This run uses the ASAP7 PDK with modified .lib files. The gates' delay, capacitance and power values were changed, so the results differ from those of the original ASAP7. The other PDK files (.lef, .gds, wire RC) are unchanged.

===== config.mk =====
export PLATFORM = asap7
export DESIGN_NAME = keyboard_seq_ctl
export DESIGN_NICKNAME = d
export VERILOG_FILES = /design/src/rtl/keyboard_seq_ctl.sv
export SDC_FILE = /design/constraint.sdc
export NUM_CORES = 1
export LEC_CHECK = 0
export ABC_AREA = 1
export BC_NLDM_LIB_FILES = /design/modified/asap7sc7p5t_AO_RVT_FF_nldm_211120.lib /design/modified/asap7sc7p5t_INVBUF_RVT_FF_nldm_220122.lib /design/modified/asap7sc7p5t_OA_RVT_FF_nldm_211120.lib /design/modified/asap7sc7p5t_SIMPLE_RVT_FF_nldm_211120.lib /design/modified/asap7sc7p5t_SEQ_RVT_FF_nldm_220123.lib
export BUFFER_PORTS_ARGS = -buffer_cell BUFx3_ASAP7_75t_R
export CAP_MARGIN = 20
export CORE_MARGIN = 1
export CORE_UTILIZATION = 30
export CORNER = BC
export DETAILED_ROUTE_END_ITERATION = 7
export PLACE_DENSITY_LB_ADDON = 0.3
export RECOVER_POWER = 25
export SYNTH_ARGS = -nofsm -noshare
export SYNTH_HDL_FRONTEND = slang
export SYNTH_SLANG_ARGS = --single-unit

===== constraint.sdc =====
# times in ps, capacitances in fF
create_clock -name clk -period 350 [get_ports clk]
set_input_delay 87.5 -clock clk [delete_from_list [all_inputs] [get_ports clk]]
set_output_delay 87.5 -clock clk [all_outputs]
set_load 2 [all_outputs]

===== src/rtl/keyboard_seq_ctl.sv =====
// keyboard_seq_ctl: PS/2 scan-code sequencer feeding the game-character logic.
// Tracks the make/break/extended prefixes, keeps the held state for space,
// left and right, and arbitrates left/right so the most recently pressed
// direction wins. A space hold builds up a saturating jump charge, and the
// space release emits it as a one-cycle fire pulse.
// Optional feature: define KBD_SEQ_EXT_ARROWS_EN to make the extended left and
// right arrow codes act as aliases of the A/D keys.
module keyboard_seq_ctl #(
   parameter int unsigned CHARGE_W       = 6,
   parameter int unsigned CHARGE_MAX     = 63,
   parameter int unsigned CHARGE_DIV     = 65000,
   parameter int unsigned TIMEOUT_CYCLES = 650000
) (
   input  logic                clk,
   input  logic                rst,
   input  logic [7:0]          byte_data,
   input  logic                byte_valid,
   output logic                key_space,
   output logic                key_left,
   output logic                key_right,
   output logic [CHARGE_W-1:0] jump_charge,
   output logic                jump_fire,
   output logic [CHARGE_W-1:0] jump_strength
);

   localparam int unsigned PW = (CHARGE_DIV > 1) ? $clog2(CHARGE_DIV) : 1;
   localparam int unsigned TW = (TIMEOUT_CYCLES > 1) ? $clog2(TIMEOUT_CYCLES) : 1;

   localparam logic [1:0] ST_IDLE    = 2'd0;
   localparam logic [1:0] ST_BRK     = 2'd1;
   localparam logic [1:0] ST_EXT     = 2'd2;
   localparam logic [1:0] ST_EXT_BRK = 2'd3;

   localparam logic DIR_RIGHT = 1'b0;
   localparam logic DIR_LEFT  = 1'b1;

   logic [1:0]          r_state;
   logic [TW-1:0]       r_tmo;
   logic                r_space_h;
   logic                r_left_h;
   logic                r_right_h;
   logic                r_last_dir;
   logic [PW-1:0]       r_presc;
   logic [CHARGE_W-1:0] r_charge;
   logic                r_fire;
   logic [CHARGE_W-1:0] r_strength;
   logic                r_key_left;
   logic                r_key_right;

   logic [1:0]          w_state_nx;
   logic                w_make;
   logic                w_brk;
   logic                w_ext;
   logic                w_is_space;
   logic                w_is_left;
   logic                w_is_right;
   logic                w_space_nx;
   logic                w_left_nx;
   logic                w_right_nx;
   logic                w_last_nx;
   logic                w_fire;
   logic                w_space_new;

   // Prefix FSM: classify each strobed byte as make/break, plain or extended.
   always_comb begin
      w_state_nx = r_state;
      w_make     = 1'b0;
      w_brk      = 1'b0;
      w_ext      = 1'b0;
      if (byte_valid) begin
         case (r_state)
            ST_IDLE: begin
               if (byte_data == 8'hF0)      w_state_nx = ST_BRK;
               else if (byte_data == 8'hE0) w_state_nx = ST_EXT;
               else                         w_make     = 1'b1;
            end
            ST_BRK: begin
               w_brk      = 1'b1;
               w_state_nx = ST_IDLE;
            end
            ST_EXT: begin
               if (byte_data == 8'hF0) begin
                  w_state_nx = ST_EXT_BRK;
               end else begin
                  w_make     = 1'b1;
                  w_ext      = 1'b1;
                  w_state_nx = ST_IDLE;
               end
            end
            default: begin
               w_brk      = 1'b1;
               w_ext      = 1'b1;
               w_state_nx = ST_IDLE;
            end
         endcase
      end else if ((r_state != ST_IDLE) && (r_tmo == TW'(TIMEOUT_CYCLES - 1))) begin
         w_state_nx = ST_IDLE;
      end
   end

   // Key decode: plain codes always, arrow aliases only when enabled.
   always_comb begin
      w_is_space = ~w_ext & (byte_data == 8'h29);
`ifdef KBD_SEQ_EXT_ARROWS_EN
      w_is_left  = (~w_ext & (byte_data == 8'h1C)) | (w_ext & (byte_data == 8'h6B));
      w_is_right = (~w_ext & (byte_data == 8'h23)) | (w_ext & (byte_data == 8'h74));
`else
      w_is_left  = ~w_ext & (byte_data == 8'h1C);
      w_is_right = ~w_ext & (byte_data == 8'h23);
`endif
   end

   // Next held state; a typematic repeat of a held key leaves last_dir alone.
   always_comb begin
      w_space_nx  = r_space_h;
      w_left_nx   = r_left_h;
      w_right_nx  = r_right_h;
      w_last_nx   = r_last_dir;
      w_space_new = w_make & w_is_space & ~r_space_h;
      w_fire      = w_brk & w_is_space & r_space_h;
      if (w_make & w_is_space) w_space_nx = 1'b1;
      if (w_make & w_is_left) begin
         w_left_nx = 1'b1;
         if (!r_left_h) w_last_nx = DIR_LEFT;
      end
      if (w_make & w_is_right) begin
         w_right_nx = 1'b1;
         if (!r_right_h) w_last_nx = DIR_RIGHT;
      end
      if (w_brk & w_is_space) w_space_nx = 1'b0;
      if (w_brk & w_is_left)  w_left_nx  = 1'b0;
      if (w_brk & w_is_right) w_right_nx = 1'b0;
   end

   // FSM state and prefix timeout counter.
   always_ff @(posedge clk or negedge rst) begin
      if (!rst) begin
         r_state <= ST_IDLE;
         r_tmo   <= '0;
      end else begin
         r_state <= w_state_nx;
         if (byte_valid || (r_state == ST_IDLE)) r_tmo <= '0;
         else                                    r_tmo <= r_tmo + TW'(1);
      end
   end

   // Held bits and arbitrated direction outputs.
   always_ff @(posedge clk or negedge rst) begin
      if (!rst) begin
         r_space_h   <= 1'b0;
         r_left_h    <= 1'b0;
         r_right_h   <= 1'b0;
         r_last_dir  <= DIR_RIGHT;
         r_key_left  <= 1'b0;
         r_key_right <= 1'b0;
      end else begin
         r_space_h   <= w_space_nx;
         r_left_h    <= w_left_nx;
         r_right_h   <= w_right_nx;
         r_last_dir  <= w_last_nx;
         r_key_left  <= w_left_nx & (~w_right_nx | (w_last_nx == DIR_LEFT));
         r_key_right <= w_right_nx & (~w_left_nx | (w_last_nx == DIR_RIGHT));
      end
   end

   // Jump charge prescaler, saturating charge and fire/strength latch.
   always_ff @(posedge clk or negedge rst) begin
      if (!rst) begin
         r_presc    <= '0;
         r_charge   <= '0;
         r_fire     <= 1'b0;
         r_strength <= '0;
      end else begin
         r_fire <= w_fire;
         if (w_fire) begin
            r_strength <= r_charge;
            r_charge   <= '0;
            r_presc    <= '0;
         end else if (w_space_new) begin
            r_charge <= '0;
            r_presc  <= '0;
         end else if (r_space_h) begin
            if (r_presc == PW'(CHARGE_DIV - 1)) begin
               r_presc <= '0;
               if (r_charge != CHARGE_W'(CHARGE_MAX)) r_charge <= r_charge + CHARGE_W'(1);
            end else begin
               r_presc <= r_presc + PW'(1);
            end
         end
      end
   end

   assign key_space     = r_space_h;
   assign key_left      = r_key_left;
   assign key_right     = r_key_right;
   assign jump_charge   = r_charge;
   assign jump_fire     = r_fire;
   assign jump_strength = r_strength;

endmodule


===== asap7_excerpts/config.mk =====
# From asap7/config.mk (excerpt)
# A value set with ?= is a default, which the design's own settings replace.
export DONT_USE_CELLS          = *x1p*_ASAP7* *xp*_ASAP7*
export DONT_USE_CELLS          += SDF* ICG*
export MIN_ROUTING_LAYER       ?= M2
export MIN_CLK_ROUTING_LAYER   ?= M4
export MAX_ROUTING_LAYER       ?= M7

===== asap7_excerpts/tech.lef =====
# From asap7/lef/asap7_tech_1x_201209.lef (excerpt)
LAYER M2
  TYPE ROUTING ;
  DIRECTION HORIZONTAL ;
  WIDTH 0.018 ;
  PITCH 0.045 0.036 ;
END M2
LAYER M3
  TYPE ROUTING ;
  DIRECTION VERTICAL ;
  PITCH 0.036 ;
  WIDTH 0.018 ;
END M3
LAYER M4
  TYPE ROUTING ;
  DIRECTION HORIZONTAL ;
  PITCH 0.048 ;
  WIDTH 0.024 ;
END M4
LAYER M5
  TYPE ROUTING ;
  DIRECTION VERTICAL ;
  PITCH 0.048 ;
  WIDTH 0.024 ;
END M5
LAYER M6
  TYPE ROUTING ;
  DIRECTION HORIZONTAL ;
  PITCH 0.064 ;
  WIDTH 0.032 ;
END M6
LAYER M7
  TYPE ROUTING ;
  DIRECTION VERTICAL ;
  PITCH 0.064 ;
  WIDTH 0.032 ;
  TYPE ROUTING ;
  DIRECTION VERTICAL ;
END M7
# From asap7/lef/asap7sc7p5t_28_R_1x_220121a.lef (excerpt)
SITE asap7sc7p5t
  CLASS CORE ;
  SIZE 0.054 BY 0.270 ;
END asap7sc7p5t

===== asap7_excerpts/setRC.tcl =====
# From asap7/setRC.tcl (excerpt)
# Resistance in kohm and capacitance in fF, per um of wire. Final timing uses extracted values instead.
set_layer_rc -layer M2 -resistance 4.62311E-02 -capacitance 1.84542E-01
set_layer_rc -layer M3 -resistance 3.63251E-02 -capacitance 1.53955E-01
set_layer_rc -layer M4 -resistance 2.03083E-02 -capacitance 1.89434E-01
set_layer_rc -layer M5 -resistance 1.93005E-02 -capacitance 1.71593E-01
set_layer_rc -layer M6 -resistance 1.18619E-02 -capacitance 1.76146E-01
set_layer_rc -layer M7 -resistance 1.25311E-02 -capacitance 1.47030E-01
set_wire_rc -signal -resistance 3.23151E-02 -capacitance 1.73323E-01
set_wire_rc -clock -resistance 5.13971E-02 -capacitance 1.44549E-01

===== asap7_excerpts/modified/cells.lib =====
/* modified .lib (not the original values) */
/* An excerpt, not the whole library; the values are the modified ones that the flow read. Cells:
   for some kinds of gate, the type with the most total area after synthesis of run 1. It also
   covers part of the worst setup path after layout of run 1. Delay tables are given for some arcs
   of that path, cut to the rows and columns near its slews and loads. The other tables are samples,
   cut to their first index points. Units and nominal conditions, the same in each file, are given
   once. Other cells, attributes and tables are omitted. */
/* /design/modified/asap7sc7p5t_AO_RVT_FF_nldm_211120.lib (modified) */
library (asap7sc7p5t_AO_RVT_FF_nldm_211120) {
  delay_model : table_lookup;
  capacitive_load_unit (1,ff);
  leakage_power_unit : "1pW";
  time_unit : "1ps";
  voltage_unit : "1V";
  nom_voltage : 0.77;
  lu_table_template (delay_template_7x7_x1) {
    variable_1 : input_net_transition;
    variable_2 : total_output_net_capacitance;
  }
  cell (AOI21x1_ASAP7_75t_R) {
    area : 0.11664;
    leakage_power () {
      value : 69.4816;
    }
    pin (Y) {
      direction : output;
      function : "(!A1 * !B) + (!A2 * !B)";
      timing () {
        related_pin : "A1";
        timing_sense : negative_unate;
        timing_type : combinational;
        cell_rise (delay_template_7x7_x1) {
          index_1 ("5, 10, 20");
          index_2 ("0.36, 0.72");
          values ( \
            "10.3846, 12.1876", \
            "12.0205, 14.025", \
            "14.2588, 16.5668" \
          );
        }
      }
    }
    pin (A1) {
      direction : input;
      capacitance : 1.41336;
    }
    pin (A2) {
      direction : input;
      capacitance : 1.24234;
    }
    pin (B) {
      direction : input;
      capacitance : 1.41545;
    }
  }
}
/* /design/modified/asap7sc7p5t_INVBUF_RVT_FF_nldm_220122.lib (modified) */
library (asap7sc7p5t_INVBUF_RVT_FF_nldm_211120) {
  lu_table_template (delay_template_7x7_x1) {
    variable_1 : input_net_transition;
    variable_2 : total_output_net_capacitance;
  }
  cell (BUFx3_ASAP7_75t_R) {
    area : 0.08748;
    pin (Y) {
      direction : output;
      function : "A";
      timing () {
        related_pin : "A";
        timing_sense : positive_unate;
        timing_type : combinational;
        cell_rise (delay_template_7x7_x1) {
          index_1 ("40, 80");
          index_2 ("1.44, 2.88, 5.76");
          values ( \
            "31.4231, 34.2282, 38.978", \
            "38.8962, 41.8898, 46.7676" \
          );
        }
      }
    }
    pin (A) {
      direction : input;
      capacitance : 0.818345;
    }
  }
  cell (BUFx6f_ASAP7_75t_R) {
    area : 0.1458;
    leakage_power () {
      value : 206.135;
    }
    pin (Y) {
      direction : output;
      function : "A";
    }
    pin (A) {
      direction : input;
      capacitance : 1.57313;
    }
  }
  cell (INVx1_ASAP7_75t_R) {
    area : 0.04374;
    leakage_power () {
      value : 30.0069;
    }
    pin (Y) {
      direction : output;
      function : "!A";
      timing () {
        related_pin : "A";
        timing_sense : negative_unate;
        timing_type : combinational;
        cell_rise (delay_template_7x7_x1) {
          index_1 ("40, 80");
          index_2 ("2.88, 5.76, 11.52");
          values ( \
            "33.4475, 47.7494, 71.5739", \
            "45.0232, 64.2771, 93.1219" \
          );
        }
      }
    }
    pin (A) {
      direction : input;
      capacitance : 0.786273;
    }
  }
}
/* /design/modified/asap7sc7p5t_OA_RVT_FF_nldm_211120.lib (modified) */
library (asap7sc7p5t_OA_RVT_FF_nldm_211120) {
  lu_table_template (delay_template_7x7_x1) {
    variable_1 : input_net_transition;
    variable_2 : total_output_net_capacitance;
  }
  cell (OAI21x1_ASAP7_75t_R) {
    area : 0.11664;
    leakage_power () {
      value : 72.3439;
    }
    pin (Y) {
      direction : output;
      function : "(!A1 * !A2) + (!B)";
      timing () {
        related_pin : "A1";
        timing_sense : negative_unate;
        timing_type : combinational;
        cell_rise (delay_template_7x7_x1) {
          index_1 ("5, 10, 20");
          index_2 ("0.72, 1.44, 2.88");
          values ( \
            "10.445, 13.0699, 18.1484", \
            "12.5074, 15.0911, 20.1852", \
            "15.9494, 19.1451, 24.6018" \
          );
        }
      }
    }
    pin (A1) {
      direction : input;
      capacitance : 1.4127;
    }
    pin (A2) {
      direction : input;
      capacitance : 1.22997;
    }
    pin (B) {
      direction : input;
      capacitance : 1.57193;
    }
  }
}
/* /design/modified/asap7sc7p5t_SIMPLE_RVT_FF_nldm_211120.lib (modified) */
library (asap7sc7p5t_SIMPLE_RVT_FF_nldm_250407) {
  lu_table_template (delay_template_7x7) {
    variable_1 : input_net_transition;
    variable_2 : total_output_net_capacitance;
  }
  power_lut_template (power_template_7x7) {
    variable_1 : input_transition_time;
    variable_2 : total_output_net_capacitance;
  }
  cell (AND3x1_ASAP7_75t_R) {
    area : 0.08748;
    cell_leakage_power : 42.5583;
    leakage_power () {
      value : 42.5583;
    }
    pin (Y) {
      direction : output;
      function : "(A * B * C)";
      timing () {
        related_pin : "A";
        timing_sense : positive_unate;
        timing_type : combinational;
        cell_rise (delay_template_7x7) {
          index_1 ("5, 10");
          index_2 ("0.72, 1.44");
          values ( \
            "14.912, 17.3356", \
            "16.1008, 18.5109" \
          );
        }
      }
      internal_power () {
        related_pin : "C";
        rise_power (power_template_7x7) {
          index_1 ("5, 10");
          index_2 ("0.72, 1.44, 2.88");
          values ( \
            "0.26073, 0.26781, 0.276355", \
            "0.253042, 0.260046, 0.268617" \
          );
        }
      }
    }
    pin (A) {
      direction : input;
      capacitance : 0.692521;
    }
    pin (B) {
      direction : input;
      capacitance : 0.649194;
    }
    pin (C) {
      direction : input;
      capacitance : 0.684142;
    }
  }
  cell (NAND2x1_ASAP7_75t_R) {
    area : 0.08748;
    cell_leakage_power : 35.7812;
    leakage_power () {
      value : 35.7812;
    }
    pin (Y) {
      direction : output;
      function : "(!A) + (!B)";
      timing () {
        related_pin : "A";
        timing_sense : negative_unate;
        timing_type : combinational;
        cell_rise (delay_template_7x7) {
          index_1 ("5, 10, 20");
          index_2 ("0.72, 1.44, 2.88");
          values ( \
            "10.8569, 13.6601, 19.109", \
            "13.1516, 15.9715, 21.4575", \
            "17.212, 20.5673, 26.2696" \
          );
        }
      }
      internal_power () {
        related_pin : "B";
        rise_power (power_template_7x7) {
          index_1 ("5, 10, 20");
          index_2 ("0.72, 1.44, 2.88");
          values ( \
            "0.189064, 0.206708, 0.222852", \
            "0.172438, 0.187746, 0.205551", \
            "0.16656, 0.175718, 0.188003" \
          );
        }
      }
    }
    pin (A) {
      direction : input;
      capacitance : 1.32715;
    }
    pin (B) {
      direction : input;
      capacitance : 1.32908;
    }
  }
  cell (NOR2x1_ASAP7_75t_R) {
    area : 0.08748;
    cell_leakage_power : 40.8269;
    leakage_power () {
      value : 40.8269;
    }
    pin (Y) {
      direction : output;
      function : "(!A * !B)";
      timing () {
        related_pin : "A";
        timing_sense : negative_unate;
        timing_type : combinational;
        cell_rise (delay_template_7x7) {
          index_1 ("5, 10, 20");
          index_2 ("0.72, 1.44");
          values ( \
            "11.7382, 15.0063", \
            "13.8466, 17.219", \
            "16.5629, 20.5838" \
          );
        }
      }
    }
    pin (A) {
      direction : input;
      capacitance : 1.07855;
    }
    pin (B) {
      direction : input;
      capacitance : 1.09315;
    }
  }
  cell (OR2x2_ASAP7_75t_R) {
    area : 0.08748;
    cell_leakage_power : 51.2635;
    leakage_power () {
      value : 51.2635;
    }
    pin (Y) {
      direction : output;
      function : "(A) + (B)";
      timing () {
        related_pin : "A";
        timing_sense : positive_unate;
        timing_type : combinational;
        cell_rise (delay_template_7x7) {
          index_1 ("5, 10, 20");
          index_2 ("1.44, 2.88, 5.76");
          values ( \
            "17.2833, 20.1332, 25.1572", \
            "19.1717, 22.0143, 27.0476", \
            "22.7309, 25.5734, 30.5934" \
          );
        }
      }
    }
    pin (A) {
      direction : input;
      capacitance : 0.654496;
    }
    pin (B) {
      direction : input;
      capacitance : 0.652128;
    }
  }
  cell (TIEHIx1_ASAP7_75t_R) {
    area : 0.04374;
    cell_leakage_power : 0.778361;
    leakage_power () {
      value : 0.778361;
    }
    pin (H) {
      direction : output;
      function : "1";
    }
  }
  cell (XOR2x2_ASAP7_75t_R) {
    area : 0.16038;
    cell_leakage_power : 74.1284;
    leakage_power () {
      value : 74.1284;
    }
    pin (Y) {
      direction : output;
      function : "(A * !B) + (!A * B)";
      timing () {
        related_pin : "A";
        timing_sense : non_unate;
        timing_type : combinational;
        cell_rise (delay_template_7x7) {
          index_1 ("5, 10");
          index_2 ("1.44, 2.88, 5.76");
          values ( \
            "21.8279, 24.2709, 28.4294", \
            "23.2145, 25.6613, 29.8191" \
          );
        }
      }
    }
    pin (A) {
      direction : input;
      capacitance : 0.965951;
    }
    pin (B) {
      direction : input;
      capacitance : 1.04929;
    }
  }
}
/* /design/modified/asap7sc7p5t_SEQ_RVT_FF_nldm_220123.lib (modified) */
library (asap7sc7p5t_SEQ_RVT_FF_nldm_220123) {
  lu_table_template (delay_template_7x7) {
    variable_1 : input_net_transition;
    variable_2 : total_output_net_capacitance;
  }
  power_lut_template (passive_power_template_7x1) {
    variable_1 : input_transition_time;
  }
  cell (DFFASRHQNx1_ASAP7_75t_R) {
    area : 0.37908;
    leakage_power () {
      value : 156.35;
    }
    pin (QN) {
      direction : output;
      function : "IQN";
      timing () {
        related_pin : "CLK";
        timing_sense : non_unate;
        timing_type : rising_edge;
        cell_fall (delay_template_7x7) {
          index_1 ("20, 40, 80");
          index_2 ("2.88, 5.76");
          values ( \
            "71.5387, 85.022", \
            "77.3314, 90.8256", \
            "85.0479, 98.5359" \
          );
        }
      }
    }
    pin (CLK) {
      direction : input;
      capacitance : 0.573593;
      internal_power () {
        when : "(!D * !RESETN * !SETN * !QN)";
        rise_power (passive_power_template_7x1) {
          index_1 ("5, 10, 20");
          values ( \
            "0.28767, 0.283508, 0.279476" \
          );
        }
      }
    }
    pin (D) {
      direction : input;
      capacitance : 0.710709;
    }
    pin (RESETN) {
      direction : input;
      capacitance : 0.915316;
    }
    pin (SETN) {
      direction : input;
      capacitance : 1.32748;
    }
    ff (IQN,IQNN) {
      clear : "!SETN";
      clocked_on : "CLK";
      next_state : "!D";
      preset : "!RESETN";
    }
  }
}

The following results are with the modified .lib, not the original.
Word-level counts from Yosys, hierarchy flattened
Index checks and enable logic that the tools add are counted.

storage, ports and cells
  register bits after elaboration = 57
  output and inout bits = 16
  word-level logic and storage cells = 94

cells by class
  $add $sub $neg = 3
  equal/unequal tests = 11
  mux-type cells = 35
  bitwise gates (word level) = 20
  reductions and logical operators = 13

operator list
  kind                     count
  $mux W16                 4
  $mux W6                  5
  $add A20 B1 Y20 const B  1
  $eq A20 B20 Y1 const B   1
  $mux W20                 1
  $mux W1                  17
  $add A16 B1 Y16 const B  1
  $eq A16 B16 Y1 const B   1
  $eq A8 B6 Y1 const B     2
  $eq A8 B8 Y1 const B     2
  $and A1 B1 Y1            13
  $mux W2                  5
  $reduce_bool A3 Y1       3
  $eq A8 B5 Y1 const B     1
  $add A6 B1 Y6 const B    1
  $ne A6 B6 Y1 const B     1
  $reduce_bool A2 Y1       3
  $not A1 Y1               5
  $ne A4 B4 Y1 const B     1
  $pmux W1 S2              2
  $pmux W2 S2              1
  $reduce_or A2 Y1         2
  $reduce_and A3 Y1        1
  $eq A2 B1 Y1 const B     1
  other kinds (6)          7

Longest topological paths before layout
Gate-level depths: netlist of run 1.

  word-level depth = 13
  mapped depth = 11
  depth with buffers taken out = 11

Worst setup path before layout of run 1
No wires, ideal clock.

  path kind = input port to flip-flop
  from = in byte_valid
  to = reg r_presc[2]
  setup time = 20.6 ps
  arrival time = 326.8 ps
  required time = 329.4 ps
  slack = 2.7 ps
  cell stages on the path = 9
  buffers on the path = 2
  cells stage by stage = BUFx6f -> NAND2x2 -> AOI21x1 -> NAND2x2 -> OAI21x1 -> BUFx6f -> NAND2x1 -> XOR2x1 -> AND2x2

between the ends
  word-level cells in the longest chain between the ends = 7
  elaborated cells on any way between the ends = 12
  those cells by class = mux: 5; bitwise: 6; reduce/logical: 1

ends and longest elaborated chain
  element                     RTL line  text
  start, declared             17        input logic byte_valid,
  $mux W1                     70        if (byte_valid) begin
  $not A1 Y1                  103       w_is_space = ~w_ext & (byte_data == 8'h29);
  $and A1 B1 Y1               103
  $and A1 B1 Y1 (2 in a row)  119       w_space_new = w_make & w_is_space & ~r_space_h;
  $mux W16                    179       end else if (w_space_new) begin
  $mux W16                    175       if (w_fire) begin
  end signal, assigned        187       r_presc <= r_presc + PW'(1);
  end, declared               43        logic [PW-1:0] r_presc;

Several ways; a longest one is shown, not always the timed one.
A chain may end at the register's enable or synchronous reset.

Worst setup path in the final report of run 1
  from = reg r_charge[4] (netlist: jump_charge[4])
  to = out jump_charge[4]

RTL lines
  element                 RTL line  text
  start, declared         44        logic [CHARGE_W-1:0] r_charge;
  start signal, assigned  185       if (r_charge != CHARGE_W'(CHARGE_MAX)) r_charge <= r_charge + CHARGE_W'(1);
  end, declared           21        output logic [CHARGE_W-1:0] jump_charge,

No word-level cell between the ends.

Cells and area after synthesis of run 1, for the excerpt's cell types
cells by type
  library cell                   count  area of all instances (um^2)
  DFFASRHQNx1                    57     21.608
  AND3x1                         63     5.511
  NAND2x1                        44     3.849
  INVx1                          82     3.587
  NOR2x1                         24     2.100
  OAI21x1                        17     1.983
  XOR2x2                         7      1.123
  AOI21x1                        6      0.700
  OR2x2                          6      0.525
  BUFx6f                         2      0.292
  BUFx3                          1      0.087
  TIEHIx1                        1      0.044
  types not in the excerpt (16)  80     7.917
  total                          390    49.324

Slew, load and delay along the final worst setup path of run 1
With extracted wires. A load is pins plus wire; the timer also models wire resistance, so a delay can differ from the table's value at that load.

launch
  path kind = flip-flop to output port
  launch clock arrival = 80.1 ps

arcs
  library cell  pins       edge in and out  input wire delay (ps)  input transition (ps)  load (fF)  arc delay (ps)
  DFFASRHQNx1   CLK -> QN  rise -> fall     0.0                    27.9                   4.01       78.9
  INVx1         A -> Y     fall -> rise     0.5                    47.3                   3.78       40.1
  BUFx3         A -> Y     rise -> rise     0.4                    52.7                   2.14       35.1

at the end point
  arrival time = 235.2 ps
  required time = 262.5 ps
  slack = 27.3 ps

The following results are with the modified .lib, not the original.
==> metrics, run 1 <==
status finished, violations left; failing checks max-slew violations; CTS tree done; WHS 36.9 ps; drt pass-1 iters 3; Die Width ~15 um; M4 wire len 39 um; Via Count 3336; Hold Path Class input port to flip-flop; Initial Util 30.5%; DR iter-0 viols between 50 and 60; fill count 797; Setup violations, final 0; Antenna Nets Post-Route 0; nets 502; Final Skew around 4.6 ps; mapped cell area 49.3 sq um; I/O Buffers 26; crit path time final 323 ps; root buffer cell BUFx4; worst-path maximum fanout 4; first-pass GRT wire length approximately 1400 um; antenna cell count 0; largest net degree at the start of global routing 58; Area Growth Syn to Fin 20.9%; Post-Syn Instances between 300 and 400; Sink Count 57; Resize count post-CTS 0; Power Dens Cells 8920 mW/mm^2; gpl congestion between 0.5 and 0.6; vias per cell 5.65; routed wire length approximately 830 um; max cap viols 0; M2 wire length 359 um; number of synthesis warnings 1; Slew headroom -7.70%; vias in the first global route 3227; Placeable Area 162 sq um; most common cell after layout, fill and taps aside INVx1; routed len/inst 1.40 um; grt ovf 0; hold_buf cts 0; register area share after synthesis 43.8%; H-tree Lvls 3; worst vdd ir 1.94 mV; Crit path required time ~260 ps; unrepaired setup endpoints after global routing false; final hold violations 0; final period utilization 92.2%; number of post-CTS setup repair buffers 0; drt drc 0; actual slew at the worst max-slew pin between 300 and 400 ps; IO Pins 27; Setup crit end kind primary output; fmax just over 3 GHz; CP Class flip-flop to primary output; Clock transition at path regs 28 ps; die height 14.8 um; # rows 47; Lkg Pwr 0.0233 uW; HPWL Detailed 617 um; syn avg cell area between 0.1 and 0.15 sq um; routed wl M3 about 400 um; clock buffer depth 2; die area 220 sq um; CP arrival 235 ps; clock buffer count from CTS 9; total global-route track usage 4.87%; layout cell share with drive strength beyond 1 around a quarter; CP Launch Type flip-flop; Post-Route Setup TNS 0 ps; Synth Register Bits 57; Max Transition Viols Final 58; post-synth cell types 28; Clock Latency Late Sink 80 ps; most frequent cells in the layout INVx1 (82), AND3x1 (63), DFFASRHQNx1 (57), TIEHIx1 (57), NAND2x1 (44)
-- area by class of cell --
cell class | count | area, sq um | area share (%)
clock buffer | 14 | 2.03 | 3.40
clock inverter | 2 | 0.160 | 0.269
inverter | 85 | 3.76 | 6.31
multi-input combinational | 240 | 23.2 | 38.8
sequential | 57 | 21.6 | 36.2
tap | 94 | 2.74 | 4.60
tie | 57 | 2.49 | 4.18
timing repair buffer | 41 | 3.69 | 6.19
-- layer usage --
| layer | global-route usage (%) | part of all wire, % | up-vias |
|---|---|---|---|
| M7 | 0 | 0 | - |
| M6 | 0 | 0 | 0 |
| M5 | 1.91 | 2.8 | 0 |
| M4 | 1.27 | 4.7 | 20 |
| M3 | 9.53 | 49 | 96 |
| M2 | 11.1 | 44 | 1859 |
| M1 | - | - | 1361 |
-- cells by family (layout without fill, tap and decap cells) --
| kind of cell | after synthesis | in the layout | synth area share, % |
|---|---|---|---|
| AND/OR/NAND/NOR | 194 | 194 | 35.7 |
| buffers and inverters | 92 | 142 | 9.16 |
| flip-flops | 57 | 57 | 43.8 |
| AO/OA/AOI/OAI | 38 | 38 | 8.57 |
| XOR/XNOR | 8 | 8 | 2.63 |
| other | 1 | 57 | 0.0887 |
-- metrics by stage --
stage / worst slack [ps] / total power [uW] / area, sq um / util (%) / std cells
2_1_floorplan: 2.67 / 291 / 51.8 / - / 446
3_3_place_gp: -6.59 / 314 / 57.5 / 35.5 / 574
3_5_place_dp: -9.31 / 315 / 57.5 / 35.5 / 574
4_1_cts: 23.4 / 537 / 59.6 / 36.9 / 590
5_1_grt: 14.3 / 555 / 59.6 / 36.9 / 590
6_report: 27.3 / 532 / 59.6 / 36.9 / 590
-- sequential cells by signal (all words and copies together) (netlist names) --
signal         flops
r_tmo             20
r_presc           16
jump_charge        6
jump_strength      6
r_state            2
jump_fire          1
key_left           1
key_right          1
key_space          1
r_last_dir         1
r_left_h           1
r_right_h          1
-- cells in the mapped netlist --
master / number / area share, %
DFFASRHQNx1: 57 / 44
XOR2x1: 1 / 0.35
BUFx3: 1 / 0.18
AND2x2: 35 / 6.2
OR2x2: 6 / 1.1
OAI21x1: 17 / 4.0
OA21x2: 12 / 2.5
BUFx4f: 2 / 0.47
OAI22x1: 1 / 0.30
NOR2x1: 24 / 4.3
XOR2x2: 7 / 2.3
BUFx2: 2 / 0.30
BUFx6f: 2 / 0.59
NAND2x1: 44 / 7.8
OR3x1: 1 / 0.18
NOR3x1: 1 / 0.33
TIEHIx1: 1 / 0.089
AND4x1: 10 / 2.1
AND5x1: 4 / 0.95
AND3x2: 1 / 0.21
NAND3x1: 1 / 0.33
AO21x1: 2 / 0.35
AND2x4: 1 / 0.30
AND3x1: 63 / 11
INVx1: 82 / 7.3
NAND2x2: 3 / 0.89
INVx2: 3 / 0.35
AOI21x1: 6 / 1.4
-- report_power, final --
group | internal, uW | switching (uW) | leakage [uW]
combinational | 48.6 | 80.4 | 0.0169
sequential | 157 | 23.7 | 0.00487
clock | 115 | 106 | 0.00149
-- worst paths after layout --
path | startpoint | endpoint | slack, ps | depth (start not counted)
max | jump_charge[4] | jump_charge[4] | 27 | 2
min | byte_valid | r_state[1] | 37 | 3
max reg2reg | r_state[1] | jump_strength[4] | 28 | 9
min reg2reg | r_tmo[11] | r_tmo[11] | 66 | 2
max in group asynchronous | rst | r_tmo[19] | 214 | 1
min in group asynchronous | rst | r_presc[7] | 65 | 1
-- worst max-delay path, stage by stage (launching register included) --
cell and delay, ps:
DFFASRHQNx1 79, INVx1 40, BUFx3 35
(Power assumes the default switching activity.)
==> run 2, diff against run 1 <==
--- a/config.mk
+++ b/config.mk
@@ -10,10 +10,10 @@
 export BUFFER_PORTS_ARGS = -buffer_cell BUFx3_ASAP7_75t_R
 export CAP_MARGIN = 20
 export CORE_MARGIN = 1
-export CORE_UTILIZATION = 30
+export CORE_UTILIZATION = 41
 export CORNER = BC
 export DETAILED_ROUTE_END_ITERATION = 7
-export PLACE_DENSITY_LB_ADDON = 0.3
+export PLACE_DENSITY = 0.64
 export RECOVER_POWER = 25
 export SYNTH_ARGS = -nofsm -noshare
 export SYNTH_HDL_FRONTEND = slang
The following results are with the modified .lib, not the original.
==> run 2 against run 1 <==
Compared with the run above: the run still ends with max-slew violations unresolved; global-route usage rose by 1.5 points; combinational power barely moved; sequential share of layout area rose by 0.54 points; first-iteration DRC count rose by 1.8%; utilization rose by 13 points.
==> metrics, run 2 (same netlist as run 1, synthesis figures left out) <==
status finished, violations left (unchanged); failing checks max-slew violations (unchanged); drt pass-1 iters 3 (unchanged); CP Buf/Inv Count 3 (was 2); CP arrival 390 ps (was 235 ps); final period utilization 93.9% (was 92.2%); total global-route track usage 6.34% (was 4.87%); final hold violations 0 (unchanged); Antenna Nets Post-Route 0 (unchanged); Initial Util 41.9% (was 30.5%); Resize count post-CTS 0 (unchanged); Hold Path Class input port to flip-flop (unchanged); M4 wire len 46 um (was 39 um); unrepaired setup endpoints after global routing false (unchanged); Tot Pwr 488 uW (was 532 uW); largest register by flop count r_tmo (unchanged); drt drc 0 (unchanged); IO Pins 27 (unchanged); Post-Route Setup TNS 0 ps (unchanged); nets 502 (unchanged); root buffer cell BUFx4 (unchanged); # rows 40 (was 47); uppermost layer routed M5 (unchanged); H-tree Lvls 3 (unchanged); vias in the first global route 3228 (was 3227); Max Transition Viols Final 58 (unchanged); CP Class flip-flop to flip-flop (was flip-flop to primary output); grt ovf 0 (unchanged); Clock transition at path regs 25 ps (was 28 ps); Area Growth Syn to Fin 19.1% (was 20.9%); Die Width 13.0 um (was 14.8 um); multi-input combinational cell area 23.2 sq um (unchanged); die area 168 sq um (was 220 sq um); Power Dens Cells 8300 mW/mm^2 (was 8920 mW/mm^2); actual slew at the worst max-slew pin 334 ps (was 345 ps); non-filler cells, final 575 (was 590); I/O Buffers 26 (unchanged); # placed instances 560 (was 574); WHS 37.7 ps (was 36.9 ps); clock buffer count from CTS 9 (unchanged); cell family with most CP delay buffers and inverters (was flip-flops); worst path cell trace BUFx3, AND3x2, OAI21x1, OAI21x1, BUFx6f, BUFx3, NAND2x1, NAND2x1, AND3x1 (was INVx1, BUFx3); Crit path required time 412 ps (was 263 ps); routed wire length 806 um (was 825 um); Placeable Area 118 sq um (was 162 sq um); CP Launch Type flip-flop (unchanged); Setup violations, final 0 (unchanged); die height 13.0 um (was 14.8 um); worst-path maximum fanout 14 (was 4); Via Count 3298 (was 3336); number of post-CTS setup repair buffers 0 (unchanged); CP max stage delay 76 ps (was 79 ps); routed wl M3 387 um (was 402 um); Final Instance Area 58.8 sq um (was 59.6 sq um); HPWL Detailed 604 um (was 617 um); max reg flops 20 (unchanged); clock buffer depth 2 (unchanged); fmax 3.04 GHz (was 3.10 GHz); routed len/inst 1.40 um (about the same); Setup crit end kind flip-flop (was primary output); crit path time final 329 ps (was 323 ps); max cap viols 0 (unchanged); hold_buf cts 0 (unchanged); M2 wire length 346 um (was 359 um); vias per cell 5.74 (was 5.65); most frequent cells in the layout INVx1 (82), AND3x1 (63), DFFASRHQNx1 (57), TIEHIx1 (57), NAND2x1 (44) (unchanged); Slew headroom -4.35% (was -7.70%); biggest regs r_tmo (20), r_presc (16) (unchanged); antenna cell count 0 (unchanged); worst-path cell with the longest stage delay DFFASRHQNx1 (unchanged); gpl congestion 0.500 (was 0.543); Clock Latency Late Sink 80 ps (about the same); DR iter-0 viols 57 (was 56); first-pass GRT wire length 1400 um (was 1440 um); fill count 660 (was 797); total area of sequential cells 21.6 sq um (unchanged); worst vdd ir 3.01 mV (was 1.94 mV); Placed Area 57.1 sq um (was 57.5 sq um); CTS tree done (unchanged); layout cell share with drive strength beyond 1 25.1% (was 25.2%); Sink Count 57 (unchanged); Lkg Pwr 0.0230 uW (was 0.0233 uW); most common cell after layout, fill and taps aside INVx1 (unchanged); largest net degree at the start of global routing 58 (unchanged); Final Skew 4.56 ps (was 4.62 ps)
-- run 2: metal layers --
layer | global-route usage, % | up-vias
M1 | - | 1360
M2 | 14.6 | 1804
M3 | 12.3 | 107
M4 | 1.60 | 27
M5 | 2.74 | 0
M6 | 0 | 0
M7 | 0 | -
-- run 2: layout make-up --
cell class              instances  share of cell area [%]
clock buffers                  13                    2.58
clock inverters                 2                   0.248
well taps                      80                    3.97
repair buffers                 41                    6.38
inverters                      85                    6.40
tie cells                      57                    4.24
multi-input cells             240                    39.4
flip-flops and latches         57                    36.8
-- run 2: tightest hold or removal path, delay by kind of cell --
| family | cells | cell delay [ps] |
|---|---|---|
| compound gates | 2 | 23 |
| buf+inv | 1 | 25 |
-- run 2: final timing paths --
| path | start | end | slack (ps) | depth (start not counted) |
|---|---|---|---|---|
| min reg2reg | r_tmo[11] | r_tmo[11] | 66 | 2 |
| max in group asynchronous | rst | r_state[0] | 215 | 1 |
| min | byte_valid | r_state[1] | 38 | 3 |
| max | r_state[0] | r_presc[1] | 21 | 9 |
| min in group asynchronous | rst | r_presc[5] | 69 | 1 |
| max reg2reg | r_state[0] | r_presc[1] | 21 | 9 |
-- run 2: per-stage QoR --
step           util (%)  setup slack, ps
2_1_floorplan         -             2.67
3_3_place_gp       48.5            -11.0
3_5_place_dp       48.5            -15.8
4_1_cts            49.9             21.3
5_1_grt            49.9             9.28
6_report           49.9             21.3
-- run 2: where the power goes --
| part | leakage (uW) | switching [uW] | internal [uW] |
|---|---|---|---|
| sequential | 0.00487 | 23.7 | 157 |
| clock | 0.00103 | 99.1 | 79.2 |
| combinational | 0.0171 | 80.7 | 47.8 |
==> run 3, diff against run 2 <==
--- a/config.mk
+++ b/config.mk
@@ -14,7 +14,6 @@
 export CORNER = BC
 export DETAILED_ROUTE_END_ITERATION = 7
 export PLACE_DENSITY = 0.64
-export RECOVER_POWER = 25
 export SYNTH_ARGS = -nofsm -noshare
 export SYNTH_HDL_FRONTEND = slang
 export SYNTH_SLANG_ARGS = --single-unit
The following results are with the modified .lib, not the original.
==> run 3 against run 2 <==
Compared with the run above: the flow now finishes without violations; clock power hardly changed; cell count stayed put; worst setup slack stayed put; critical endpoint unchanged.
==> metrics, run 3 (same netlist as run 1, synthesis figures left out) <==
CP Class flip-flop to flip-flop (unchanged); non-filler cells, final 575 (unchanged); status finished, final reports clean (was finished, violations left); most common cell after layout, fill and taps aside INVx1 (unchanged); biggest regs r_tmo (20), r_presc (16) (unchanged); M4 wire len 46 um (unchanged); routed wire length 806 um (unchanged); drt pass-1 iters 3 (unchanged); Final Skew 4.56 ps (unchanged); Placed Area 57.1 sq um (unchanged); Power Dens Cells 8300 mW/mm^2 (about the same); Via Count 3298 (unchanged); vias per cell 5.74 (unchanged); Setup violations, final 0 (unchanged); CP Launch Type flip-flop (unchanged); Hold EP r_state[1] (unchanged); Placeable Area 118 sq um (unchanged); drt drc 0 (unchanged); Area Growth Syn to Fin 19.2% (was 19.1%); Resize count post-CTS 0 (unchanged); Sink Count 57 (unchanged); nets 502 (unchanged); max reg flops 20 (unchanged); IO Pins 27 (unchanged); number of post-CTS setup repair buffers 0 (unchanged); Slew headroom 26.3% (was -4.35%); die height 13.0 um (unchanged); antenna cell count 0 (unchanged); DR iter-0 viols 57 (unchanged); hold path depth 3 (unchanged); worst-path maximum fanout 14 (unchanged); H-tree Lvls 3 (unchanged); Die Width 13.0 um (unchanged); die area 168 sq um (unchanged); clock buffer count from CTS 9 (unchanged); Initial Util 41.9% (unchanged); register-to-register setup slack 21 ps (about the same); routed wl M3 387 um (unchanged); unrepaired setup endpoints after global routing false (unchanged); layout cell share with drive strength beyond 1 25.1% (unchanged); M2 wire length 346 um (unchanged); actual slew at the worst max-slew pin 236 ps (was 334 ps); CP arrival 390 ps (about the same); hold_buf cts 0 (unchanged); routed len/inst 1.40 um (unchanged); Reg2Reg Launch Point r_state[0] (unchanged); Final Instance Area 58.8 sq um (about the same); largest register by flop count r_tmo (unchanged); Reg-to-Reg End r_presc[1] (unchanged); Clock Latency Late Sink 80 ps (about the same); vias in the first global route 3228 (unchanged); clock buffer depth 2 (unchanged); I/O Buffers 26 (unchanged); crit path time final 329 ps (unchanged); Lkg Pwr 0.0230 uW (about the same); Antenna Nets Post-Route 0 (unchanged); fill count 662 (was 660); worst reg-to-reg path cell count 9 (unchanged); fmax 3.04 GHz (unchanged); max cap viols 0 (unchanged); HP Start byte_valid (unchanged); Crit path required time 412 ps (about the same); HPWL Detailed 604 um (unchanged); Setup crit end kind flip-flop (unchanged); Clock transition at path regs 25 ps (about the same); # placed instances 560 (unchanged); # rows 40 (unchanged); Post-Route Setup TNS 0 ps (unchanged); Layout Utilization 49.9% (about the same); Hold Path Class input port to flip-flop (unchanged); gpl congestion 0.500 (unchanged); final hold violations 0 (unchanged); grt ovf 0 (unchanged); Max Transition Viols Final 0 (was 58); final period utilization 93.9% (unchanged); first-pass GRT wire length 1400 um (unchanged); largest net degree at the start of global routing 58 (unchanged); most frequent cells in the layout INVx1 (82), AND3x1 (63), DFFASRHQNx1 (57), TIEHIx1 (57), NAND2x1 (44) (unchanged); worst vdd ir 3.01 mV (about the same); total global-route track usage 6.34% (unchanged); CTS tree done (unchanged); root buffer cell BUFx4 (unchanged)
run 3: area by class of cell:
class	count	area, sq um	area share (%)
multi-input combinational	240	23.2	39.4
tie	57	2.49	4.24
timing repair buffer	41	3.76	6.40
clock buffer	13	1.52	2.58
tap	80	2.33	3.97
sequential	57	21.6	36.8
clock inverter	2	0.146	0.248
inverter	85	3.76	6.40
run 3: worst max-delay path: stages (launching register included):
cell and delay (ps):
DFFASRHQNx1 76, BUFx3 40, AND3x2 24, OAI21x1 15, OAI21x1 28, BUFx6f 41
BUFx3 32, NAND2x1 15, NAND2x1 15, AND3x1 20
run 3: power breakdown:
group	switching, uW	internal, uW
clock network	99.1	79.2
registers	23.7	157
logic	80.7	47.9
total	203	284
run 3: how the worst max path moves through the flow:
stage                       startpoint               end  slack (ps)  cells after the start
after floorplan             byte_valid        r_presc[2]           3                      9
after global placement    byte_data[3]        r_presc[7]         -11                     12
after detailed placement  byte_data[3]        r_presc[7]         -16                     12
after CTS                   r_state[0]  jump_strength[4]          21                      9
after global routing        r_state[0]        r_presc[1]           9                      9
final                       r_state[0]        r_presc[1]          21                      9
run 3: per-layer routing:
| layer | GRT usage (%) | share of wire [%] | vias to the layer above |
|---|---|---|---|
| M7 | 0 | 0 | - |
| M6 | 0 | 0 | 0 |
| M3 | 12.3 | 48 | 107 |
| M5 | 2.74 | 3.1 | 0 |
| M1 | - | - | 1360 |
| M2 | 14.6 | 43 | 1804 |
| M4 | 1.60 | 5.7 | 27 |
run 3: per-stage QoR:
step / power [uW] / hold slack (ps) / setup slack (ps)
final: 488 / 37.7 / 21.3
after global routing: 509 / 34.5 / 9.28
after CTS: 492 / 35.2 / 21.3
after detailed placement: 314 / 65.2 / -15.8
after global placement: 312 / 64.5 / -11.0
after floorplan: 291 / 62.9 / 2.67
